<file path="config.mk">
export PLATFORM = ihp-sg13g2
export DESIGN_NAME = esm_switch_controller
export DESIGN_NICKNAME = d
export VERILOG_FILES = /design/src/rtl/esm_pkg.sv /design/src/rtl/esm_lfsr.sv /design/src/rtl/esm_switch_controller.sv
export SDC_FILE = /design/constraint.sdc
export NUM_CORES = 1
export LEC_CHECK = 0
export BUFFER_PORTS_ARGS = -buffer_cell sg13g2_buf_2
export CORE_MARGIN = 20
export CORE_UTILIZATION = 46
export CTS_CLUSTER_DIAMETER = 50
export DETAILED_ROUTE_END_ITERATION = 7
export PLACE_DENSITY = 0.76
export SLEW_MARGIN = 20
export SYNTH_ARGS = -nofsm -noshare
export SYNTH_HDL_FRONTEND = slang
export SYNTH_SLANG_ARGS = --single-unit
</file>
<file path="constraint.sdc">
create_clock -name clk -period 0.94 [get_ports clk]
set_clock_uncertainty 0.05 [all_clocks]
set_input_delay 0.235 -clock clk [delete_from_list [all_inputs] [get_ports clk]]
set_output_delay 0.235 -clock clk [all_outputs]
set_load 0.01 [all_outputs]
</file>
<file path="src/rtl/esm_pkg.sv">
// -----------------------------------------------------------------------------
// esm_pkg
// Shared types and constants for the ESM blocks.
//   esm_state_e  : switch controller FSM states
//   LFSR_W       : LFSR width
//   LFSR_TAPS    : tap mask for a right-shifting Fibonacci LFSR, taps 16,14,13,11
//                  (state bits 0,2,3,5 feed the new MSB)
//   DEFAULT_SEED : default LFSR reset value
// -----------------------------------------------------------------------------
package esm_pkg;

    // ST_HOLD is only reachable when the ESM_DWELL_EN build option is on.
    typedef enum logic [1:0] {
        ST_IDLE   = 2'd0,
        ST_SETTLE = 2'd1,
        ST_SELECT = 2'd2,
        ST_HOLD   = 2'd3
    } esm_state_e;

    localparam int          LFSR_W       = 16;
    localparam logic [15:0] LFSR_TAPS    = 16'h002D;
    localparam logic [15:0] DEFAULT_SEED = 16'hACE1;

endpackage

</file>
<file path="src/rtl/esm_lfsr.sv">
// -----------------------------------------------------------------------------
// esm_lfsr
// Free-running 16-bit Fibonacci LFSR (taps 16,14,13,11), advancing every cycle.
// A zero SEED is replaced by 16'h0001 so the register can never lock at zero.
// Parameters:
//   SEED  : reset value
//   OUT_W : number of low state bits presented on rnd
// Ports:
//   clk  in  : clock, rising edge
//   rst  in  : asynchronous active-high reset
//   rnd  out : low OUT_W bits of the LFSR state (registered)
// -----------------------------------------------------------------------------
module esm_lfsr
    import esm_pkg::*;
#(
    parameter logic [15:0] SEED  = DEFAULT_SEED,
    parameter int          OUT_W = 4
) (
    input  logic             clk,
    input  logic             rst,
    output logic [OUT_W-1:0] rnd
);

    localparam logic [LFSR_W-1:0] SEED_EFF = (SEED == '0) ? 16'h0001 : SEED;

    logic [LFSR_W-1:0] lfsr_q, lfsr_d;

    always_comb begin
        lfsr_d = {^(lfsr_q & LFSR_TAPS), lfsr_q[LFSR_W-1:1]};
    end

    always_ff @(posedge clk or posedge rst) begin
        if (rst) lfsr_q <= SEED_EFF;
        else     lfsr_q <= lfsr_d;
    end

    assign rnd = lfsr_q[OUT_W-1:0];

endmodule

</file>
<file path="src/rtl/esm_switch_controller.sv">
// -----------------------------------------------------------------------------
// esm_switch_controller
// Sequencer for the ESM mapping table: holds the current buffer index and its
// two-deep history, supplies the random selector, and runs the req/ack
// handshake that commits a new buffer index (IDLE -> SETTLE -> SELECT).
// Build option: ESM_DWELL_EN adds a HOLD state of DWELL cycles after a commit.
// Parameters: bs (buffer count, power of two >= 4), SEED, DWELL (1..255).
// Ports:
//   clk, rst                       : clock, async active-high reset
//   req                            : switch request (level, sampled in IDLE)
//   next_buffer_index, valid_count : candidate and its validity from the table
//   buffer_index                   : current buffer
//   buffer_index_synchronizer_1/2  : previous / second-previous buffer_index
//   random_number                  : low bits of the LFSR
//   proceed                        : commit strobe to the table
//   ack, no_candidate              : completion strobe and its refusal flag
//   busy                           : FSM not in IDLE
// -----------------------------------------------------------------------------
module esm_switch_controller
    import esm_pkg::*;
#(
    parameter int          bs    = 16,
    parameter logic [15:0] SEED  = DEFAULT_SEED,
    parameter int          DWELL = 8
) (
    input  logic                   clk,
    input  logic                   rst,
    input  logic                   req,
    input  logic [$clog2(bs)-1:0]  next_buffer_index,
    input  logic                   valid_count,
    output logic [$clog2(bs)-1:0]  buffer_index,
    output logic [$clog2(bs)-1:0]  buffer_index_synchronizer_1,
    output logic [$clog2(bs)-1:0]  buffer_index_synchronizer_2,
    output logic [$clog2(bs)-1:0]  random_number,
    output logic                   proceed,
    output logic                   ack,
    output logic                   no_candidate,
    output logic                   busy
);

    localparam int BS_BITS = $clog2(bs);

    if (bs < 4 || (bs & (bs - 1)) != 0 || DWELL < 1 || DWELL > 255) begin : g_param_check
        $error("esm_switch_controller: bs must be a power of two >= 4, DWELL in 1..255");
    end

    esm_state_e         state_q, state_d;
    logic [BS_BITS-1:0] buf_idx_q, buf_idx_d;
    logic [BS_BITS-1:0] sync1_q, sync1_d;
    logic [BS_BITS-1:0] sync2_q, sync2_d;
`ifdef ESM_DWELL_EN
    logic [7:0]         dwell_cnt_q, dwell_cnt_d;
`endif

    esm_lfsr #(
        .SEED  (SEED),
        .OUT_W (BS_BITS)
    ) u_lfsr (
        .clk (clk),
        .rst (rst),
        .rnd (random_number)
    );

    always_comb begin
        state_d      = state_q;
        buf_idx_d    = buf_idx_q;
        sync1_d      = sync1_q;
        sync2_d      = sync2_q;
        proceed      = 1'b0;
        ack          = 1'b0;
        no_candidate = 1'b0;
`ifdef ESM_DWELL_EN
        dwell_cnt_d  = dwell_cnt_q;
`endif
        case (state_q)
            ST_IDLE:   if (req) state_d = ST_SETTLE;
            // One cycle for the mapping table to register against the
            // current exclusion set before we look at its candidate.
            ST_SETTLE: state_d = ST_SELECT;
            ST_SELECT: begin
                ack     = 1'b1;
                state_d = ST_IDLE;
                if (valid_count) begin
                    // All three indices move together so the exclusion set
                    // never shows a partial update.
                    proceed   = 1'b1;
                    buf_idx_d = next_buffer_index;
                    sync1_d   = buf_idx_q;
                    sync2_d   = sync1_q;
`ifdef ESM_DWELL_EN
                    state_d     = ST_HOLD;
                    dwell_cnt_d = 8'(DWELL - 1);
`endif
                end else begin
                    no_candidate = 1'b1;
                end
            end
`ifdef ESM_DWELL_EN
            ST_HOLD: begin
                if (dwell_cnt_q == 8'd0) state_d = ST_IDLE;
                else                     dwell_cnt_d = dwell_cnt_q - 8'd1;
            end
`endif
            default:   state_d = ST_IDLE;
        endcase
    end

    always_ff @(posedge clk or posedge rst) begin
        if (rst) begin
            state_q   <= ST_IDLE;
            buf_idx_q <= '0;
            sync1_q   <= '0;
            sync2_q   <= '0;
        end else begin
            state_q   <= state_d;
            buf_idx_q <= buf_idx_d;
            sync1_q   <= sync1_d;
            sync2_q   <= sync2_d;
        end
    end

`ifdef ESM_DWELL_EN
    always_ff @(posedge clk or posedge rst) begin
        if (rst) dwell_cnt_q <= 8'd0;
        else     dwell_cnt_q <= dwell_cnt_d;
    end
`endif

    assign buffer_index                = buf_idx_q;
    assign buffer_index_synchronizer_1 = sync1_q;
    assign buffer_index_synchronizer_2 = sync2_q;
    assign busy                        = (state_q != ST_IDLE);

endmodule

</file>
After elaboration in Yosys (flattened, before gate mapping)
Index checks and enable logic that the tools add are counted.

Bits in registers: 30. Bits of input ports: 8. Output and inout bits: 20.

Equality and inequality tests: 3. Multiplexer cells: 7. Reduce and logical (&&, ||, !) cells: 4.

Operator list (number): parity 16 bit (1); two-way mux 1 bit (5); case mux 2 bit (2 select lines) (1); equality test 2 x 1 -> 1 bit (second input constant) (1); equality test 2 bit (second input constant) (1); logical NOT 2 bit (1); two-way mux 2 bit (1); inequality test 2 bit (second input constant) (1); AND reduction 2 bit (1); nonzero test 2 bit (1).

Longest topological paths before layout
Gate-level depths: netlist (run 1).

Word-level depth: 2. Depth in mapped cells: 4.

Cells and area by module
From an unflattened synthesis (run 1), not the netlist that was laid out.

Cell total of the unflattened synthesis: 69. Area total of the unflattened synthesis: 1946.9 um^2.

By module, submodules not included: esm_switch_controller (times used 1, cells each 37, area an instance 1043.3 um^2, seq. area each 685.8 um^2); esm_lfsr (times used 1, cells each 32, area an instance 903.6 um^2, seq. area each 783.8 um^2).

Least setup slack after synthesis (run 1)
No wires, ideal clock.

Kind: input port to output port. From: input valid_count. To: output proceed. Arrival time: 0.539 ns. Path slack: 0.116 ns. Stages: 4. Buffers on the path: 2. Path through: nand3b_1 > buf_4 > buf_16 > inv_1.

Cells in the longest elaborated chain, start to end: 2.

RTL lines: start, declared (RTL line esm_switch_controller.sv:30) `input logic valid_count,`; two-way mux 1 bit (RTL line esm_switch_controller.sv:83) `if (valid_count) begin`; two-way mux 1 bit (RTL line esm_switch_controller.sv:75) `case (state_q)`; end, declared (RTL line esm_switch_controller.sv:35) `output logic proceed,`.

No other way between the ends.

Final worst setup path (run 1)
From: register state_q[1]. To: output no_candidate.

Cells in the longest elaborated chain, start to end: 2.

RTL lines: start, declared (RTL line esm_switch_controller.sv:47) `esm_state_e state_q, state_d;`; start signal, assigned (RTL line esm_switch_controller.sv:115) `state_q <= state_d;`; equality test 2 bit (RTL line esm_switch_controller.sv:75); two-way mux 1 bit (RTL line esm_switch_controller.sv:75); end, declared (RTL line esm_switch_controller.sv:37) `output logic no_candidate,`.

No other way between the ends.

==> results of run 1 <==
## routing by layer
layer,global-route usage,share of wire
Metal2,0.0955,0.52
Metal3,0.0657,0.48
Metal4,0,0.0013
Metal5,0,0.0030
## how the worst max path moves through the flow
| stage | startpoint | endpoint | slack (ns) |
|---|---|---|---|
| 6_report | state_q[1]$_DFFE_PP0P_ | no_candidate | -0.06 |
| 5_1_grt | state_q[0]$_DFFE_PP0P_ | proceed | -0.13 |
| 4_1_cts | state_q[0]$_DFFE_PP0P_ | proceed | -0.07 |
| 3_5_place_dp | valid_count | buffer_index[3]$_DFFE_PP0P_ | -0.03 |
| 3_3_place_gp | valid_count | proceed | 0.01 |
| 2_1_floorplan | valid_count | proceed | 0.12 |
## per-stage QoR
stage	setup TNS, ns	setup slack [ns]
finish	-0.136	-0.0596
global route	-0.390	-0.126
CTS	-0.150	-0.0677
detailed placement	-0.152	-0.0323
global placement	0	0.0119
floorplan	0	0.116
## worst max-delay path, delay by kind of cell (launching register included)
kind	cells	cell delay (ns)
buf+inv	1	0.09
flops	1	0.20
simple gates	2	0.21
## power by group through the flow
stage	Sequential [mW]	Clock (mW)	Combinational (mW)
after floorplan	2.16	0	0.199
after global placement	2.13	0	0.479
after detailed placement	2.14	0	0.492
after CTS	2.12	0.480	0.497
after global routing	2.14	0.518	0.538
final	2.12	0.469	0.498
## area by class of cell
type	instances	share of cell area
multi-input cells	21	0.141
clock buffers	9	0.0349
inverters	12	0.0287
flip-flops and latches	30	0.630
repair buffers	40	0.161
clock inverters	2	0.00466
## cell usage in the layout (no fill, tap or decap), types with 2 or more instances in the layout
| cell | instances |
|---|---|
| buf_2 | 38 |
| dfrbpq_1 | 28 |
| inv_1 | 13 |
| mux2_1 | 9 |
| buf_1 | 9 |
| mux2_2 | 3 |
| xnor2_1 | 3 |
| nor2b_1 | 2 |
| buf_8 | 2 |
| dfrbpq_2 | 2 |
## state kept, by name, summed over array words and instances (netlist names)
name	flops
u_lfsr.lfsr_q	16
buffer_index_synchronizer_1	4
buffer_index_synchronizer_2	4
state_q	2
buffer_index	4
## what timing repair did
action                     4_1_cts  5_1_grt
gates cloned                     0        0
setup endpoints to repair        3        8
pin swaps                        0        1
hold buffers                     0        0
setup buffers                    2        1
gates resized for setup          3        1
## kinds of logic (layout without fill, tap and decap cells)
logic type    Yosys count  count (layout)
flops                  30              30
buf+inv                17              63
mux                    12              12
simple gates            6               6
xor+xnor                3               3
==> flow_summary.toml, run 1 <==
[cells_and_area]
syn2layout_area_growth_pct = 20.4
final_core_util = 0.596
fill_cells = 202
stdcell_count = 114
layout-drive-gt1-share = 0.421
multi_input_area_sq_um = 328
design_area_sq_um = 2340
ff_latch_area_sq_um = 1470
diodes = 0
final_nets = 122

[clock_tree]
clock_path_buffers = 2
tritoncts = "done"
insertion_delay_ns = 0.22
cts_buffers = 9
cts-root-buf = "buf_2"
clkSinkCount = 30
clk_pin_slew_worst_paths_ns = 0.05
cts_max_level = 3

[floorplan]
initial_core_util = 0.495
fp.coreArea_sq_um = 3920
die_area_sq_um = 11000
die_h_um = 105
nWellTaps = 0
rows = 16
io_pins = 28
die_w_um = 105

[grt]
overflow = 0
grt_pass1_wl_um = 4300
grt_use_total = 0.0393
grt_pass1_vias = 643
grt_antenna_before_repair = 0
grt_start_max_net_pins = 9

[synthesis]
yosys.area.top_type_share = 0.757
synthCells = 68
seq_area_frac_synth = 0.757
synthSimpleGateAreaFrac = 0.0299
ys_types = 12
yosys-top-cells-area = "dfrbpq_1, mux2_1, inv_1, mux2_2, buf_16"
syn-mean-instance-area_sq_um = 28.6
synth_comb_area_leader = "multiplexers"
synth.area.mux_share = 0.115
synth_compound_area_frac = 0
syn_area_sq_um = 1940
syn_nets = 76
ys_dominant_reg_cell = "dfrbpq_1"
ys_ff_latch = 30
synthTopCellsByCount = "dfrbpq_1, inv_1, mux2_1"
ys_warn_count = 1
synth.largest_area_cell = "dfrbpq_1"
synth_most_common_cell = "dfrbpq_1"
synth-xor-area-share = 0.0224

[power]
power_frac_clock = 0.152
power_frac_comb = 0.161
p_seq_frac = 0.687
power_mw = 3.09
vdd_ir_drop_max_v = 0.00492
p_switching_uw = 577
p_per_area_nw_per_um2 = 1320
p_leak_nw = 114
internal-power_mw = 2.51
power.share.switching = 0.187

[timing]
finalCritPeriodShare = 1.06
tightest_slew_ns = 0.114
hold_viol = 0
maxSlewHeadroom = 0.955
drv_fanout = 0
fin_ws_ns = -0.0596
drv_slew = 0
whs_ns = 0.121
rsz0062_at_grt = "yes"
fmax_mhz = 1000
finalSetupViolCount = 3
finalCriticalPeriod_ns = 1.00

[drt]
wl_metal3_um = 1440
postRouteAntennaNets = 0
drt_iter0_drc = 31
drt_drc_violations_left = 0
drt_pre_antenna_iters = 4
viasPerCell = 5.19
vias = 592
wl_per_cell_um = 26.3
metal2_length_um = 1550
wl_um = 3000
wl_metal4_um = 4

[worst_setup_path]
crit_fanout = 4
cp.arrival_ns = 0.71
start_kind = "register"
slowest_stage = "dfrbpq_2"
reg2reg_depth = 4
crit_chain = "nor2b_2 -> nor2b_1 -> buf_2"
critPathKind = "register to output port"
max_stage_delay_ns = 0.20
cp.required_ns = 0.65
reg2reg_slack_ns = 0.04
r2r_end = "buffer_index_synchronizer_1[3]$_DFFE_PP0P_"
r2r-start = "state_q[0]$_DFFE_PP0P_"
worstSetupEndpointType = "output port"

[placement]
dpl_cell_area_sq_um = 2200
io_buffers = 27
dp_hpwl_um = 2240
dpl.cell_count = 100
gp_congestion = 0.518

[run_status]
status = "complete, but fails checks"
violations = "negative setup slack"

[worst_hold_path]
hp-class = "input port to register"
hold_depth = 3
whs_endpoint = "state_q[0]$_DFFE_PP0P_"
hp-start = "req"

[flow_run]
cap_violations = 0
Power figures use the tool's default switching activity.
==> run 2, diff against run 1 <==
--- a/config.mk
+++ b/config.mk
@@ -10,7 +10,7 @@
 export CORE_UTILIZATION = 46
 export CTS_CLUSTER_DIAMETER = 50
 export DETAILED_ROUTE_END_ITERATION = 7
-export PLACE_DENSITY = 0.76
+export PLACE_DENSITY_LB_ADDON = 0.3
 export SLEW_MARGIN = 20
 export SYNTH_ARGS = -nofsm -noshare
 export SYNTH_HDL_FRONTEND = slang
==> run 2 against run 1 <==
Compared with the run above: fmax up 0.57%; flip-flop and latch count unchanged; the flow still finishes with violations (negative setup slack); sequential power about the same; wire length down 10%; critical endpoint is now proceed; register-to-register slack better by 0.03 ns; via count down 5.2%; largest power group unchanged; worst hold slack worse by 0.0066 ns; global-route usage down 0.32 points; first-iteration DRC count down 39%.
==> flow_summary.toml, run 2 (synthesis gave the netlist of run 1 again) <==
[cells_and_area]
final_nets = 120
largest_register_ffs = 16
fill_cells = 200
syn2layout_area_growth_pct = 21.9
stdcell_count = 112
final_cell_mix = "buf_2, dfrbpq_1, inv_1"
top_register = "u_lfsr.lfsr_q"
layout-drive-gt1-share = 0.455
final_common_cell = "buf_2"
design_area_sq_um = 2370
diodes = 0

[floorplan]
rows = 16
io_pins = 28
die_w_um = 105
die_area_sq_um = 11000
fp.coreArea_sq_um = 3920
initial_core_util = 0.495
nWellTaps = 0
die_h_um = 105

[worst_setup_path]
critPathKind = "register to output port"
cp.arrival_ns = 0.71
cp.required_ns = 0.65
max_stage_delay_ns = 0.20
start_kind = "register"
critPathBufInv = 3
worstSetupEndpointType = "output port"
crit_family = "flip-flops"
slowest_stage = "dfrbpq_2"
crit_fanout = 4
crit_chain = "nand3b_1 -> buf_4 -> inv_4 -> buf_8"

[power]
power.share.switching = 0.179
power_frac_comb = 0.162
p_leak_nw = 114
vdd_ir_drop_max_v = 0.00715
p_seq_frac = 0.688
power_frac_clock = 0.150
internal-power_mw = 2.52
p_per_area_nw_per_um2 = 1300
p_switching_uw = 551

[clock_tree]
cts-root-buf = "buf_2"
insertion_delay_ns = 0.21
cts_buffers = 9
cts_max_level = 3
tritoncts = "done"
cts_hold_buf = 0
clk_pin_slew_worst_paths_ns = 0.05
clock_path_buffers = 2
clkSinkCount = 30

[drt]
wl_per_cell_um = 24.1
drt_drc_violations_left = 0
drt_pre_antenna_iters = 3
drt_iter0_drc = 19
viasPerCell = 5.01
wl_um = 2700
postRouteAntennaNets = 0
vias = 561

[timing]
maxSlewHeadroom = 0.954
finalCriticalPeriod_ns = 0.994
setup_tns_ns = -0.164
drv_slew = 0
drv_fanout = 0
tightest_slew_ns = 0.116
whs_ns = 0.114
fin_ws_ns = -0.0540
finalSetupViolCount = 4
fmax_mhz = 1010
finalCritPeriodShare = 1.06
hold_viol = 0
rsz0062_at_grt = "yes"

[worst_hold_path]
hp-class = "input port to register"

[grt]
grt_pass1_wl_um = 4090
grt_use_total = 0.0362
grt_pass1_vias = 626
grt_start_max_net_pins = 9
use_metal3 = 0.0564
use_metal4 = 0
metal2_usage = 0.0932
overflow = 0
grt-busiest-layer = "Metal2"
grt_antenna_before_repair = 0

[flow_run]
cap_violations = 0

[placement]
dp_hpwl_um = 2050
dpl_cell_area_sq_um = 2180
io_buffers = 27
gp_congestion = 0.524
dpl.cell_count = 97

[run_status]
violations = "negative setup slack"
status = "complete, but fails checks"
run 2: power by group through the flow:
stage          logic, mW  clock network (mW)  registers, mW
2_1_floorplan      0.199                   0           2.16
3_3_place_gp       0.475                   0           2.14
3_5_place_dp       0.478                   0           2.14
4_1_cts            0.495               0.478           2.12
5_1_grt            0.542               0.526           2.14
6_report           0.497               0.461           2.12
run 2: final cells by class:
type	count	area (sq um)	share of cell area
multi-input combinational	21	328	0.139
clock inverter	2	10.9	0.00460
inverter	12	72.6	0.0307
timing repair buffer	38	399	0.169
clock buffer	9	81.6	0.0345
sequential	30	1470	0.623
run 2: per-stage QoR:
step	power [mW]	worst slack, ns	utilization
4_1_cts	3.10	-0.0628	0.594
2_1_floorplan	2.36	0.116	-
5_1_grt	3.20	-0.117	0.604
3_5_place_dp	2.62	0.0180	0.556
3_3_place_gp	2.61	0.0222	0.556
6_report	3.07	-0.0540	0.604
run 2: worst min-delay path: stages:
cell and delay [ns]:
buf_2 0.06, inv_1 0.03, nor2_1 0.03
run 2: path summary, 6_finish.rpt:
check,from,endpoint,slack (ns),cells after the start
max,state_q[0]$_DFFE_PP0P_,proceed,-0.05,4
min,req,state_q[0]$_DFFE_PP0P_,0.11,3
max reg2reg,state_q[0]$_DFFE_PP0P_,buffer_index_synchronizer_1[2]$_DFFE_PP0P_,0.07,5
min reg2reg,u_lfsr.lfsr_q[4]$_DFF_PP0_,u_lfsr.lfsr_q[3]$_DFF_PP0_,0.15,0
max in group asynchronous,rst,u_lfsr.lfsr_q[7]$_DFF_PP1_,0.41,3
min in group asynchronous,rst,u_lfsr.lfsr_q[0]$_DFF_PP1_,0.22,2
run 2: per-layer routing:
layer | routed length (um) | vias up
Metal1 | - | 317
Metal2 | 1510 | 244
Metal3 | 1180 | 0
Metal4 | 0 | 0
Metal5 | 0 | -
run 2: what timing repair did:
item,4_1_cts,5_1_grt
setup buffers,3,1
pin swaps,0,1
endpoints found under the setup margin,3,12
resized for setup,7,3
